==> config.mk <==
export PLATFORM = ihp-sg13g2
export DESIGN_NAME = station_cmd_cntrl
export DESIGN_NICKNAME = d
export VERILOG_FILES = /design/src/rtl/follower_pkg.sv /design/src/rtl/buzz_gen.sv /design/src/rtl/station_cmd_cntrl.sv
export SDC_FILE = /design/constraint.sdc
export NUM_CORES = 1
export LEC_CHECK = 0
export ABC_AREA = 1
export BUFFER_PORTS_ARGS = -buffer_cell sg13g2_buf_2
export CORE_MARGIN = 25
export CORE_UTILIZATION = 45
export DETAILED_ROUTE_END_ITERATION = 16
export PLACE_DENSITY = 0.66
export SETUP_SLACK_MARGIN = 0.05
export SLEW_MARGIN = 20
export SYNTH_ARGS = -nofsm -noshare
export SYNTH_HDL_FRONTEND = slang
export SYNTH_HIERARCHICAL = 1
export SYNTH_SLANG_ARGS = --single-unit
==> constraint.sdc <==
create_clock -name clk -period 2 [get_ports clk]
set_clock_uncertainty 0.15 [all_clocks]
set_input_delay 0.1 -clock clk [delete_from_list [all_inputs] [get_ports clk]]
set_output_delay 0.1 -clock clk [all_outputs]
set_load 0.02 [all_outputs]
==> src/rtl/follower_pkg.sv <==
// Shared definitions for the line-follower command path: opcodes, controller states
// and the widths of the station and barcode ID fields.
package follower_pkg;

    localparam int ID_W  = 8;
    localparam int STN_W = 6;

    localparam logic [1:0] CMD_STOP = 2'b00;
    localparam logic [1:0] CMD_GO   = 2'b01;

    typedef enum logic {
        ST_IDLE  = 1'b0,
        ST_DRIVE = 1'b1
    } state_t;

endpackage

==> src/rtl/buzz_gen.sv <==
// Piezo square-wave generator: while enabled, buzz toggles once every BUZZ_HALF clocks;
// when disabled the phase counter and output are parked at zero.
module buzz_gen #(
    parameter int BUZZ_HALF = 6250
) (
    input  logic clk,
    input  logic rst,
    input  logic en,
    output logic buzz,
    output logic buzz_n
);

    localparam int CNT_W = (BUZZ_HALF > 1) ? $clog2(BUZZ_HALF) : 1;
    localparam logic [CNT_W-1:0] CNT_LAST = CNT_W'(BUZZ_HALF - 1);

    logic [CNT_W-1:0] cnt;

    always_ff @(posedge clk) begin
        if (rst || !en) begin
            cnt  <= '0;
            buzz <= 1'b0;
        end else if (cnt == CNT_LAST) begin
            cnt  <= '0;
            buzz <= ~buzz;
        end else begin
            cnt <= cnt + 1'b1;
        end
    end

    assign buzz_n = ~buzz;

endmodule

==> src/rtl/station_cmd_cntrl.sv <==
// Station command controller: accepts GO/STOP commands and barcode station IDs,
// tracks the active destination and drives motion enable plus the obstacle buzzer.
module station_cmd_cntrl
    import follower_pkg::*;
#(
    parameter int BUZZ_HALF = 6250
) (
    input  logic            clk,
    input  logic            rst,
    input  logic [7:0]      cmd,
    input  logic            cmd_rdy,
    output logic            clr_cmd_rdy,
    input  logic [ID_W-1:0] ID,
    input  logic            ID_vld,
    output logic            clr_ID_vld,
    input  logic            OK2Move,
    output logic            go,
    output logic            in_transit,
    output logic            buzz,
    output logic            buzz_n
);

    state_t           state;
    logic [STN_W-1:0] dest;
    logic [1:0]       opcode;
    logic             id_match;

    assign opcode   = cmd[7:6];
    assign id_match = (ID == {{(ID_W-STN_W){1'b0}}, dest});

    // Inputs pending during reset are left untouched so they are seen again from IDLE.
    assign clr_cmd_rdy = cmd_rdy & ~rst;
    assign clr_ID_vld  = ID_vld & ~rst;

    always_ff @(posedge clk) begin
        if (rst) begin
            state      <= ST_IDLE;
            dest       <= '0;
            in_transit <= 1'b0;
        end else begin
            case (state)
                ST_IDLE: begin
                    if (cmd_rdy && opcode == CMD_GO) begin
                        dest       <= cmd[STN_W-1:0];
                        in_transit <= 1'b1;
                        state      <= ST_DRIVE;
                    end
                end
                ST_DRIVE: begin
                    // A command always wins; a simultaneous ID is acknowledged and dropped.
                    if (cmd_rdy) begin
                        if (opcode == CMD_GO) begin
                            dest <= cmd[STN_W-1:0];
                        end else if (opcode == CMD_STOP) begin
                            in_transit <= 1'b0;
                            state      <= ST_IDLE;
                        end
                    end else if (ID_vld && id_match) begin
                        in_transit <= 1'b0;
                        state      <= ST_IDLE;
                    end
                end
                default: begin
                    state      <= ST_IDLE;
                    in_transit <= 1'b0;
                end
            endcase
        end
    end

    assign go = in_transit & OK2Move;

    buzz_gen #(
        .BUZZ_HALF(BUZZ_HALF)
    ) u_buzz (
        .clk   (clk),
        .rst   (rst),
        .en    (in_transit & ~OK2Move),
        .buzz  (buzz),
        .buzz_n(buzz_n)
    );

endmodule

==> impl_metrics.py, run 1 <==
metrics = {
    "floorplanning": {
        "die_w_um": 119,
        "rows": 17,
        "core_area_sq_um": 4380,
        "dieArea_sq_um": 14100,
        "start_util_pct": 48.8,
        "io_pins": 27,
        "fp.dieH_um": 119,
        "tapCellCount": 0,
    },
    "route": {
        "drt_iter0_markers": 74,
        "metal4_length_um": 24,
        "wl_per_cell_um": 17.5,
        "vias_per_cell": 4.85,
        "routed_wl_um": 3800,
        "ant_nets": 0,
        "drt-pass1-iter-count": 4,
        "wl_metal2_um": 2190,
        "wl_metal3_um": 1580,
        "vias": 1053,
        "remaining_drc_errors": 0,
    },
    "cts": {
        "cts.sink_count": 22,
        "cts-root-buf": "buf_2",
        "postCtsSetupBuffers": 0,
        "path_clk_slew_ns": 0.07,
        "clockBufferDepth": 2,
        "clock_latency_ns": 0.20,
        "cts_tree": "built",
        "htreeDepth": 2,
        "cts_made_buffers": 5,
    },
    "placed_design": {
        "portBuffers": 26,
        "dpl_cell_area_sq_um": 2510,
        "gp_congestion": 0.492,
        "hpwl_um": 3020,
        "preCtsSetupSlack_ns": 0.643,
    },
    "timing": {
        "drv_slew": 0,
        "layout_worst_path_cycle_share_pct": 69.1,
        "setup_ws_ns": 0.618,
        "fmax_ghz": 0.723,
        "slew_headroom_pct": 90.5,
        "drv_fanout": 0,
        "timing.final.hold_violations": 0,
        "setup_violations": 0,
        "grt_setup_unrepaired": "no",
        "setup_tns_ns": 0,
        "worst_pin_slew_ns": 0.238,
        "layout_min_cycle_time_ns": 1.38,
    },
    "worst_hold_path": {
        "hold_class": "in -> reg",
    },
    "synthesis": {
        "seq_area_frac_synth_pct": 50.4,
        "synth_compound_gate_area_share_pct": 8.06,
        "synth_cell_types": 23,
        "synth_top_flop_cell": "dfrbpq_1",
        "synth_area_sq_um": 2140,
        "yosys_register_bits": 22,
        "ys_warn_count": 4,
        "synth-xor-area-share_pct": 2.04,
        "netlist_instances": 153,
        "synth.avg_cell_area_sq_um": 14.0,
        "synth_comb_area_leader": "simple AND/OR/NAND/NOR gates",
        "synthMuxAreaShare_pct": 0,
        "yosys.area_share.simple_pct": 29.6,
    },
    "global_route": {
        "grt_pass1_vias": 1122,
        "grt_overflow": 0,
        "metal2_usage_pct": 10.2,
        "gr-usage-all-layers_pct": 4.06,
        "grt_max_degree": 9,
        "grt_pass1_wl_um": 6340,
        "grt.busiest_layer": "Metal2",
        "grtUsagemetal3_pct": 6.45,
        "use_metal4_pct": 0,
        "grt_antenna_before_repair": 0,
    },
    "worst_setup_path": {
        "crit_start": "u_buzz/cnt[0]",
        "worst-path-max-fanout": 4,
        "required_ns": 1.93,
        "r2r_setup_slack_ns": 0.62,
        "endpoint_kind": "flip-flop",
        "worstReg2RegEnd": "u_buzz/cnt[12]",
        "reg2reg_depth": 7,
        "cp-start-kind": "flip-flop",
        "crit_end": "u_buzz/cnt[12]",
        "critPathKind": "reg -> reg",
        "crit_arrival_ns": 1.32,
        "r2r_start": "u_buzz/cnt[0]",
    },
    "cells_and_area": {
        "drive_above_1_share_pct": 18.9,
        "nets": 238,
        "postLayoutCellArea_sq_um": 2750,
        "areaGrowthSynthToFinish_pct": 28.5,
        "antenna_cells": 0,
    },
    "pwr": {
        "power_density_nw_per_um2": 296,
        "irDropWorstVdd_mv": 3.76,
        "power_w": 0.000815,
        "p_leak_nw": 113,
    },
    "flow_run": {
        "cap_violations": 0,
    },
    "run_status": {
        "outcome": "complete, no violations",
    },
}
state kept, by name, indices dropped and copies added (netlist names):
name and count:
u_buzz/cnt 13, in_transit 1, state 1, u_buzz/buzz 1
dest 6
power breakdown:
group | internal (W) | total [W] | switching, W
registers | 0.000600 | 0.000602 | 0.00000292
logic | 0.0000333 | 0.0000637 | 0.0000304
clock network | 0.0000531 | 0.000149 | 0.0000953
total | 0.000686 | 0.000815 | 0.000129
critical path, stage by stage (launching register included):
cell and delay, ns:
dfrbpq_1 0.23, nand2_2 0.08, nor3_2 0.12, nand4_1 0.24, nor3_2 0.17, nand3_1 0.15, nand2b_2 0.05, nor2b_2 0.09
per-stage QoR:
stage / hold WS, ns / util [%] / std cells
finish: 0.0304 / 62.8 / 217
global route: 0.0296 / 62.8 / 217
CTS: 0.0134 / 62.8 / 217
detailed placement: 0.104 / 57.4 / 199
global placement: 0.106 / 57.4 / 199
floorplan: 0.00272 / - / 173
final cells by class:
class	count	area, sq um
timing repair buffer	39	430
multi-input combinational	96	849
tie	22	160
inverter	31	176
clock inverter	2	10.9
clock buffer	5	45.4
fill	242	1630
sequential	22	1080
per-layer routing:
layer | up-vias | part of all wire [%]
Metal1 | 596 | -
Metal2 | 449 | 58
Metal3 | 8 | 42
Metal4 | 0 | 0.63
Metal5 | - | 0
worst min-delay path by stage:
stage,startpoint,endpoint,slack [ns],depth (start not counted)
after floorplan,rst,state,0.003,1
after global placement,rst,state,0.11,2
after detailed placement,rst,state,0.10,2
after CTS,cmd[7],in_transit,0.01,4
after global routing,cmd[7],in_transit,0.03,4
final,cmd[7],in_transit,0.03,4
logic make-up (layout without fill, tap and decap cells):
group,Yosys count,after routing
other,2,22
AO/OA/AOI/OAI,19,19
buffers and inverters,33,77
XOR/XNOR,3,3
AND/OR/NAND/NOR,74,74
flip-flops,22,22
cell usage after synthesis (all sizes together) (3+ instances only):
cell	number	share of area [%]
xnor2	3	2.0
nor2	31	11
nand2	18	6.4
inv	31	8.2
nor2b	5	2.3
nor4	3	1.5
o21ai	9	3.8
dfrbpq	22	50
nor3	12	5.8
a21oi	10	4.2
layout by cell type (no fill, tap or decap):
cell           count
dfrbpq_1          22
inv_1             31
nor2b_2            1
a21oi_1           10
nor2_1            29
nor3_2             2
inv_4              1
xnor2_1            3
nand2_2            2
nand2_1           16
o21ai_1            9
nor2_2             2
nor4_1             3
nor3_1            10
nor2b_1            4
nand3b_1           1
buf_2             31
inv_2              1
tiehi             22
buf_1              2
nand3_1            1
dlygate4sd3_1     11
nand4_1            2
nand2b_2           1
repair_timing:
action	4_1_cts	5_1_grt
endpoints found under the hold margin	9	0
hold buffers	11	0
gates resized for setup	0	0
Power figures use the tool's default switching activity.
==> run 2, diff against run 1 <==
==> constraint.sdc (replaced) <==
create_clock -name clk -period 1.4 [get_ports clk]
set_clock_uncertainty 0.15 [all_clocks]
set_input_delay 0.07 -clock clk [delete_from_list [all_inputs] [get_ports clk]]
set_output_delay 0.07 -clock clk [all_outputs]
set_load 0.02 [all_outputs]
==> run 2 against run 1 <==
Cell area increased by 3.5%. Combinational power increased by 48%. Worst setup slack got worse by 0.55 ns. Largest power group unchanged. Maximum frequency increased by 4.0%. Sequential power increased by 43%. Utilization increased by 2.2 points.
==> impl_metrics.py, run 2 (same netlist as run 1, synthesis figures left out) <==
metrics = {
    "worst_setup_path": {
        "endpoint_kind": "flip-flop",
        "worst-path-max-fanout": 4,
        "required_ns": 1.33,
        "crit_arrival_ns": 1.26,
        "crit_chain": "nand2_2, nor3_2, nand4_1, buf_2, nor3_2, nand3_1, nand2b_2, nor2b_2",
        "cpPeakStageDelay_ns": 0.21,
        "path_buf_inv": 1,
        "slowest_stage": "dfrbpq_2",
        "cpMostUsedCell": "nor3_2",
        "cp-start-kind": "flip-flop",
        "critPathKind": "reg -> reg",
        "critical-path-top-delay-family": "simple AND/OR/NAND/NOR gates",
    },
    "placed_design": {
        "gp_congestion": 0.494,
        "portBuffers": 26,
        "hpwl_um": 3150,
    },
    "pwr": {
        "irDropWorstVdd_mv": 2.83,
        "power_density_nw_per_um2": 410,
        "p_leak_nw": 107,
        "power_w": 0.00117,
    },
    "cells_and_area": {
        "reg_top3": "u_buzz/cnt (13), dest (6)",
        "multi_input_area_sq_um": 849,
        "drive_above_1_share_pct": 19.9,
        "regMostFlops": "u_buzz/cnt",
        "areaGrowthSynthToFinish_pct": 33.0,
        "antenna_cells": 0,
        "fillers": 241,
        "final_cell_mix": "buf_2 (32), inv_1 (31), nor2_1 (29), tiehi (22), dfrbpq_1 (20)",
        "largest_reg_flops": 13,
        "nets": 247,
        "final_common_cell": "buf_2",
        "regArea_sq_um": 1080,
    },
    "global_route": {
        "grt_max_degree": 9,
        "grt_overflow": 0,
        "gr-usage-all-layers_pct": 4.23,
        "grt_pass1_vias": 1122,
        "grt_antenna_before_repair": 0,
        "grt_pass1_wl_um": 6570,
    },
    "cts": {
        "clock_latency_ns": 0.20,
        "cts_tree": "built",
        "htreeDepth": 2,
        "cts_made_buffers": 5,
        "path_clk_slew_ns": 0.07,
        "cts-root-buf": "buf_2",
        "clockBufferDepth": 2,
        "cts.sink_count": 22,
    },
    "timing": {
        "grt_setup_unrepaired": "yes",
        "fmax_ghz": 0.752,
        "layout_worst_path_cycle_share_pct": 94.9,
        "layout_min_cycle_time_ns": 1.33,
        "fin_hold_ws_ns": 0.0514,
        "timing.final.hold_violations": 0,
        "worst_pin_slew_ns": 0.210,
        "drv_slew": 0,
        "setup_violations": 0,
        "slew_headroom_pct": 91.6,
        "drv_fanout": 0,
    },
    "floorplanning": {
        "rows": 17,
        "start_util_pct": 48.8,
        "tapCellCount": 0,
        "fp.dieH_um": 119,
        "core_area_sq_um": 4380,
        "dieArea_sq_um": 14100,
        "io_pins": 27,
        "die_w_um": 119,
    },
    "worst_hold_path": {
        "hold_class": "in -> reg",
    },
    "route": {
        "metal4_length_um": 85,
        "ant_nets": 0,
        "drt_iter0_markers": 52,
        "drt-pass1-iter-count": 4,
        "wl_metal2_um": 2470,
        "remaining_drc_errors": 0,
        "wl_per_cell_um": 18.1,
        "wl_metal3_um": 1550,
        "routed_wl_um": 4100,
        "vias": 1095,
        "vias_per_cell": 4.85,
    },
    "flow_run": {
        "cap_violations": 0,
    },
    "run_status": {
        "outcome": "complete, no violations",
    },
}
-- run 2: cell types whose count changed in the layout (fill, tap and decap cells not counted), sizes merged --
cell	change
buf	+8
dlygate4sd3	+1
-- run 2: final cells by class --
| cell class | instances | area share [%] |
|---|---|---|
| tie | 22 | 5.61 |
| clock inverter | 2 | 0.383 |
| timing repair buffer | 48 | 18.4 |
| sequential | 22 | 38.0 |
| inverter | 31 | 6.19 |
| multi-input combinational | 96 | 29.8 |
| clock buffer | 5 | 1.59 |
-- run 2: layer usage --
metal | GRT usage (%) | vias to the layer above | share of wire (%)
Metal4 | 0 | 0 | 2.1
Metal1 | - | 612 | -
Metal3 | 5.99 | 18 | 38
Metal2 | 11.6 | 465 | 60
Metal5 | 0 | - | 0
-- run 2: what timing repair did --
item	CTS	global route
resized for setup	0	2
setup buffers	0	7
hold endpoints to repair	9	0
endpoints found under the setup margin	0	6
hold buffers	12	0
-- run 2: stage by stage --
stage | worst slack (ns) | cell area (sq um) | setup TNS (ns) | instances | util, %
5_1_grt | -0.0103 | 2840 | -0.0103 | 226 | 65.0
2_1_floorplan | 0.180 | 2280 | 0 | 173 | -
3_3_place_gp | 0.142 | 2540 | 0 | 200 | 57.9
3_5_place_dp | 0.0927 | 2540 | 0 | 200 | 57.9
4_1_cts | 0.0782 | 2790 | 0 | 219 | 63.7
6_report | 0.0711 | 2840 | 0 | 226 | 65.0
-- run 2: tightest hold or removal path, cell delays in order --
cell	delay [ns]
buf_2	0.06
nor2_2	0.04
nand2_2	0.07
nor2_2	0.04
inv_1	0.03
a21oi_1	0.06
-- run 2: path summary, 6_finish.rpt --
check	cells after the start	slack (ns)	startpoint	endpoint
max	8	0.07	u_buzz/cnt[0]	u_buzz/cnt[12]
min	6	0.05	cmd[7]	state
max reg2reg	8	0.07	u_buzz/cnt[0]	u_buzz/cnt[12]
min reg2reg	1	0.13	u_buzz/cnt[0]	u_buzz/cnt[0]
-- run 2: power breakdown --
part | internal, W | switching [W] | total, W
Sequential | 0.000857 | 0.00000419 | 0.000861
Combinational | 0.0000498 | 0.0000447 | 0.0000945
Clock | 0.0000758 | 0.000136 | 0.000212
Total | 0.000983 | 0.000185 | 0.00117
==> run 3, diff against run 2 <==
==> constraint.sdc (replaced) <==
create_clock -name clk -period 1.3 [get_ports clk]
set_clock_uncertainty 0.15 [all_clocks]
set_input_delay 0.065 -clock clk [delete_from_list [all_inputs] [get_ports clk]]
set_output_delay 0.065 -clock clk [all_outputs]
set_load 0.02 [all_outputs]
==> run 3 against run 2 <==
Utilization is 0.91 points higher. Sequential power is 7.9% higher. Critical path depth stayed put. Register-to-register slack hardly changed. Global-route usage is 0.12 points lower. First-iteration DRC count is 17% lower. Cell area is 1.4% higher. Clock power is 7% higher. Non-clock buffer count is 1 lower.
==> impl_metrics.py, run 3 (same netlist as run 1, synthesis figures left out) <==
metrics = {
    "run_status": {
        "outcome": "complete, no violations",
    },
    "global_route": {
        "gr-usage-all-layers_pct": 4.11,
        "grt_overflow": 0,
        "grtUsagemetal3_pct": 5.99,
        "grt_pass1_wl_um": 6420,
        "grt.busiest_layer": "Metal2",
        "use_metal4_pct": 0,
        "grt_antenna_before_repair": 0,
        "grt_pass1_vias": 1102,
        "metal2_usage_pct": 11.0,
        "grt_max_degree": 9,
    },
    "cells_and_area": {
        "nets": 246,
        "largest_reg_flops": 13,
        "final_common_cell": "buf_2",
        "antenna_cells": 0,
        "final_cell_mix": "buf_2 (33), inv_1 (29), nor2_1 (27), tiehi (22), dfrbpq_1 (17)",
        "areaGrowthSynthToFinish_pct": 34.9,
        "regMostFlops": "u_buzz/cnt",
        "fillers": 244,
        "postLayoutCellArea_sq_um": 2880,
        "reg_top3": "u_buzz/cnt (13), dest (6)",
        "drive_above_1_share_pct": 25.3,
    },
    "worst_setup_path": {
        "critPathKind": "reg -> reg",
        "endpoint_kind": "flip-flop",
        "cp-start-kind": "flip-flop",
        "r2r_setup_slack_ns": 0.07,
        "required_ns": 1.25,
        "worst-path-max-fanout": 4,
        "crit_arrival_ns": 1.18,
    },
    "floorplanning": {
        "dieArea_sq_um": 14100,
        "fp.dieH_um": 119,
        "tapCellCount": 0,
        "io_pins": 27,
        "rows": 17,
        "die_w_um": 119,
        "core_area_sq_um": 4380,
        "start_util_pct": 48.8,
    },
    "worst_hold_path": {
        "hold_class": "in -> reg",
    },
    "route": {
        "drt_iter0_markers": 43,
        "routed_wl_um": 3930,
        "drt-pass1-iter-count": 4,
        "vias": 1052,
        "vias_per_cell": 4.68,
        "remaining_drc_errors": 0,
        "wl_per_cell_um": 17.5,
        "ant_nets": 0,
    },
    "cts": {
        "clock_latency_ns": 0.20,
        "cts-root-buf": "buf_2",
        "path_clk_slew_ns": 0.07,
        "clockBufferDepth": 2,
        "cts.sink_count": 22,
        "cts_made_buffers": 5,
        "htreeDepth": 2,
        "cts_tree": "built",
    },
    "placed_design": {
        "portBuffers": 26,
        "gp_congestion": 0.498,
        "dpl_cell_area_sq_um": 2540,
        "preCtsSetupSlack_ns": 0.0605,
        "hpwl_um": 3020,
    },
    "timing": {
        "worst_pin_slew_ns": 0.229,
        "setup_ws_ns": 0.0693,
        "layout_min_cycle_time_ns": 1.23,
        "fmax_ghz": 0.813,
        "layout_worst_path_cycle_share_pct": 94.7,
        "slew_headroom_pct": 90.9,
        "drv_fanout": 0,
        "grt_setup_unrepaired": "yes",
        "setup_violations": 0,
        "drv_slew": 0,
        "timing.final.hold_violations": 0,
    },
    "pwr": {
        "power_density_nw_per_um2": 435,
        "irDropWorstVdd_mv": 2.89,
        "p_leak_nw": 105,
    },
    "flow_run": {
        "cap_violations": 0,
    },
}
==> run 3: cell types whose count changed in the layout (fill, tap and decap cells not counted), moves of 2 or more <==
cell      before  now
dfrbpq_1      20   17
dfrbpq_2       2    5
buf_1          8    6
inv_1         31   29
inv_2          1    3
nor2_1        29   27
nor2_2         2    4
nor3_1        10    8
nor3_2         2    4
==> run 3: path summary, 6_finish.rpt <==
path / cells after the start / endpoint / start
worst max-delay path: 8 / u_buzz/cnt[12] / u_buzz/cnt[0]
worst min-delay path: 6 / state / cmd[7]
worst max register to register: 8 / u_buzz/cnt[12] / u_buzz/cnt[0]
worst min register to register: 2 / dest[4] / dest[4]
==> run 3: power by group <==
group          switching, W  total (W)  internal, W
combinational     0.0000473   0.000101    0.0000541
clock              0.000144   0.000226    0.0000816
sequential       0.00000475   0.000929     0.000924
==> run 3: metrics by stage <==
stage | total power, W | std cells | hold WS (ns) | TNS, ns | utilization [%]
3_5_place_dp | 0.00102 | 201 | 0.0778 | 0 | 58.1
3_3_place_gp | 0.00102 | 201 | 0.0688 | 0 | 58.1
5_1_grt | 0.00130 | 225 | 0.0430 | -0.0908 | 65.9
2_1_floorplan | 0.000987 | 173 | -0.0323 | 0 | -
6_report | 0.00126 | 225 | 0.0407 | 0 | 65.9
4_1_cts | 0.00126 | 223 | 0.0325 | 0 | 64.3
==> run 3: layer usage <==
metal | routed length [um] | vias to the layer above
Metal3 | 1500 | 15
Metal2 | 2360 | 427
Metal5 | 0 | -
Metal4 | 68 | 0
Metal1 | - | 610
==> run 3: area by class of cell <==
type                            count  area (sq um)  area share [%]
Timing Repair Buffer               47           517            17.9
Clock buffer                        5          45.4            1.57
Clock inverter                      2          10.9           0.377
Tie cell                           22           160            5.53
Sequential cell                    22          1090            37.7
Multi-Input combinational cell     96           885            30.7
Inverter                           31           180            6.23
==> run 3: what timing repair did <==
item / CTS / global route
pin swaps: 1 / 1
resized for setup: 0 / 15
endpoints found under the hold margin: 9 / 0
setup buffers: 3 / 2
hold buffers: 12 / 0
endpoints found under the setup margin: 1 / 15
==> run 3: worst max-delay path, stage by stage, from the launching register on <==
cell      delay, ns
dfrbpq_2       0.22
nand2_2        0.07
nor3_2         0.09
nand4_1        0.17
nor3_2         0.14
buf_2          0.11
nand4_1        0.08
nand2_1        0.06
nor2b_2        0.03
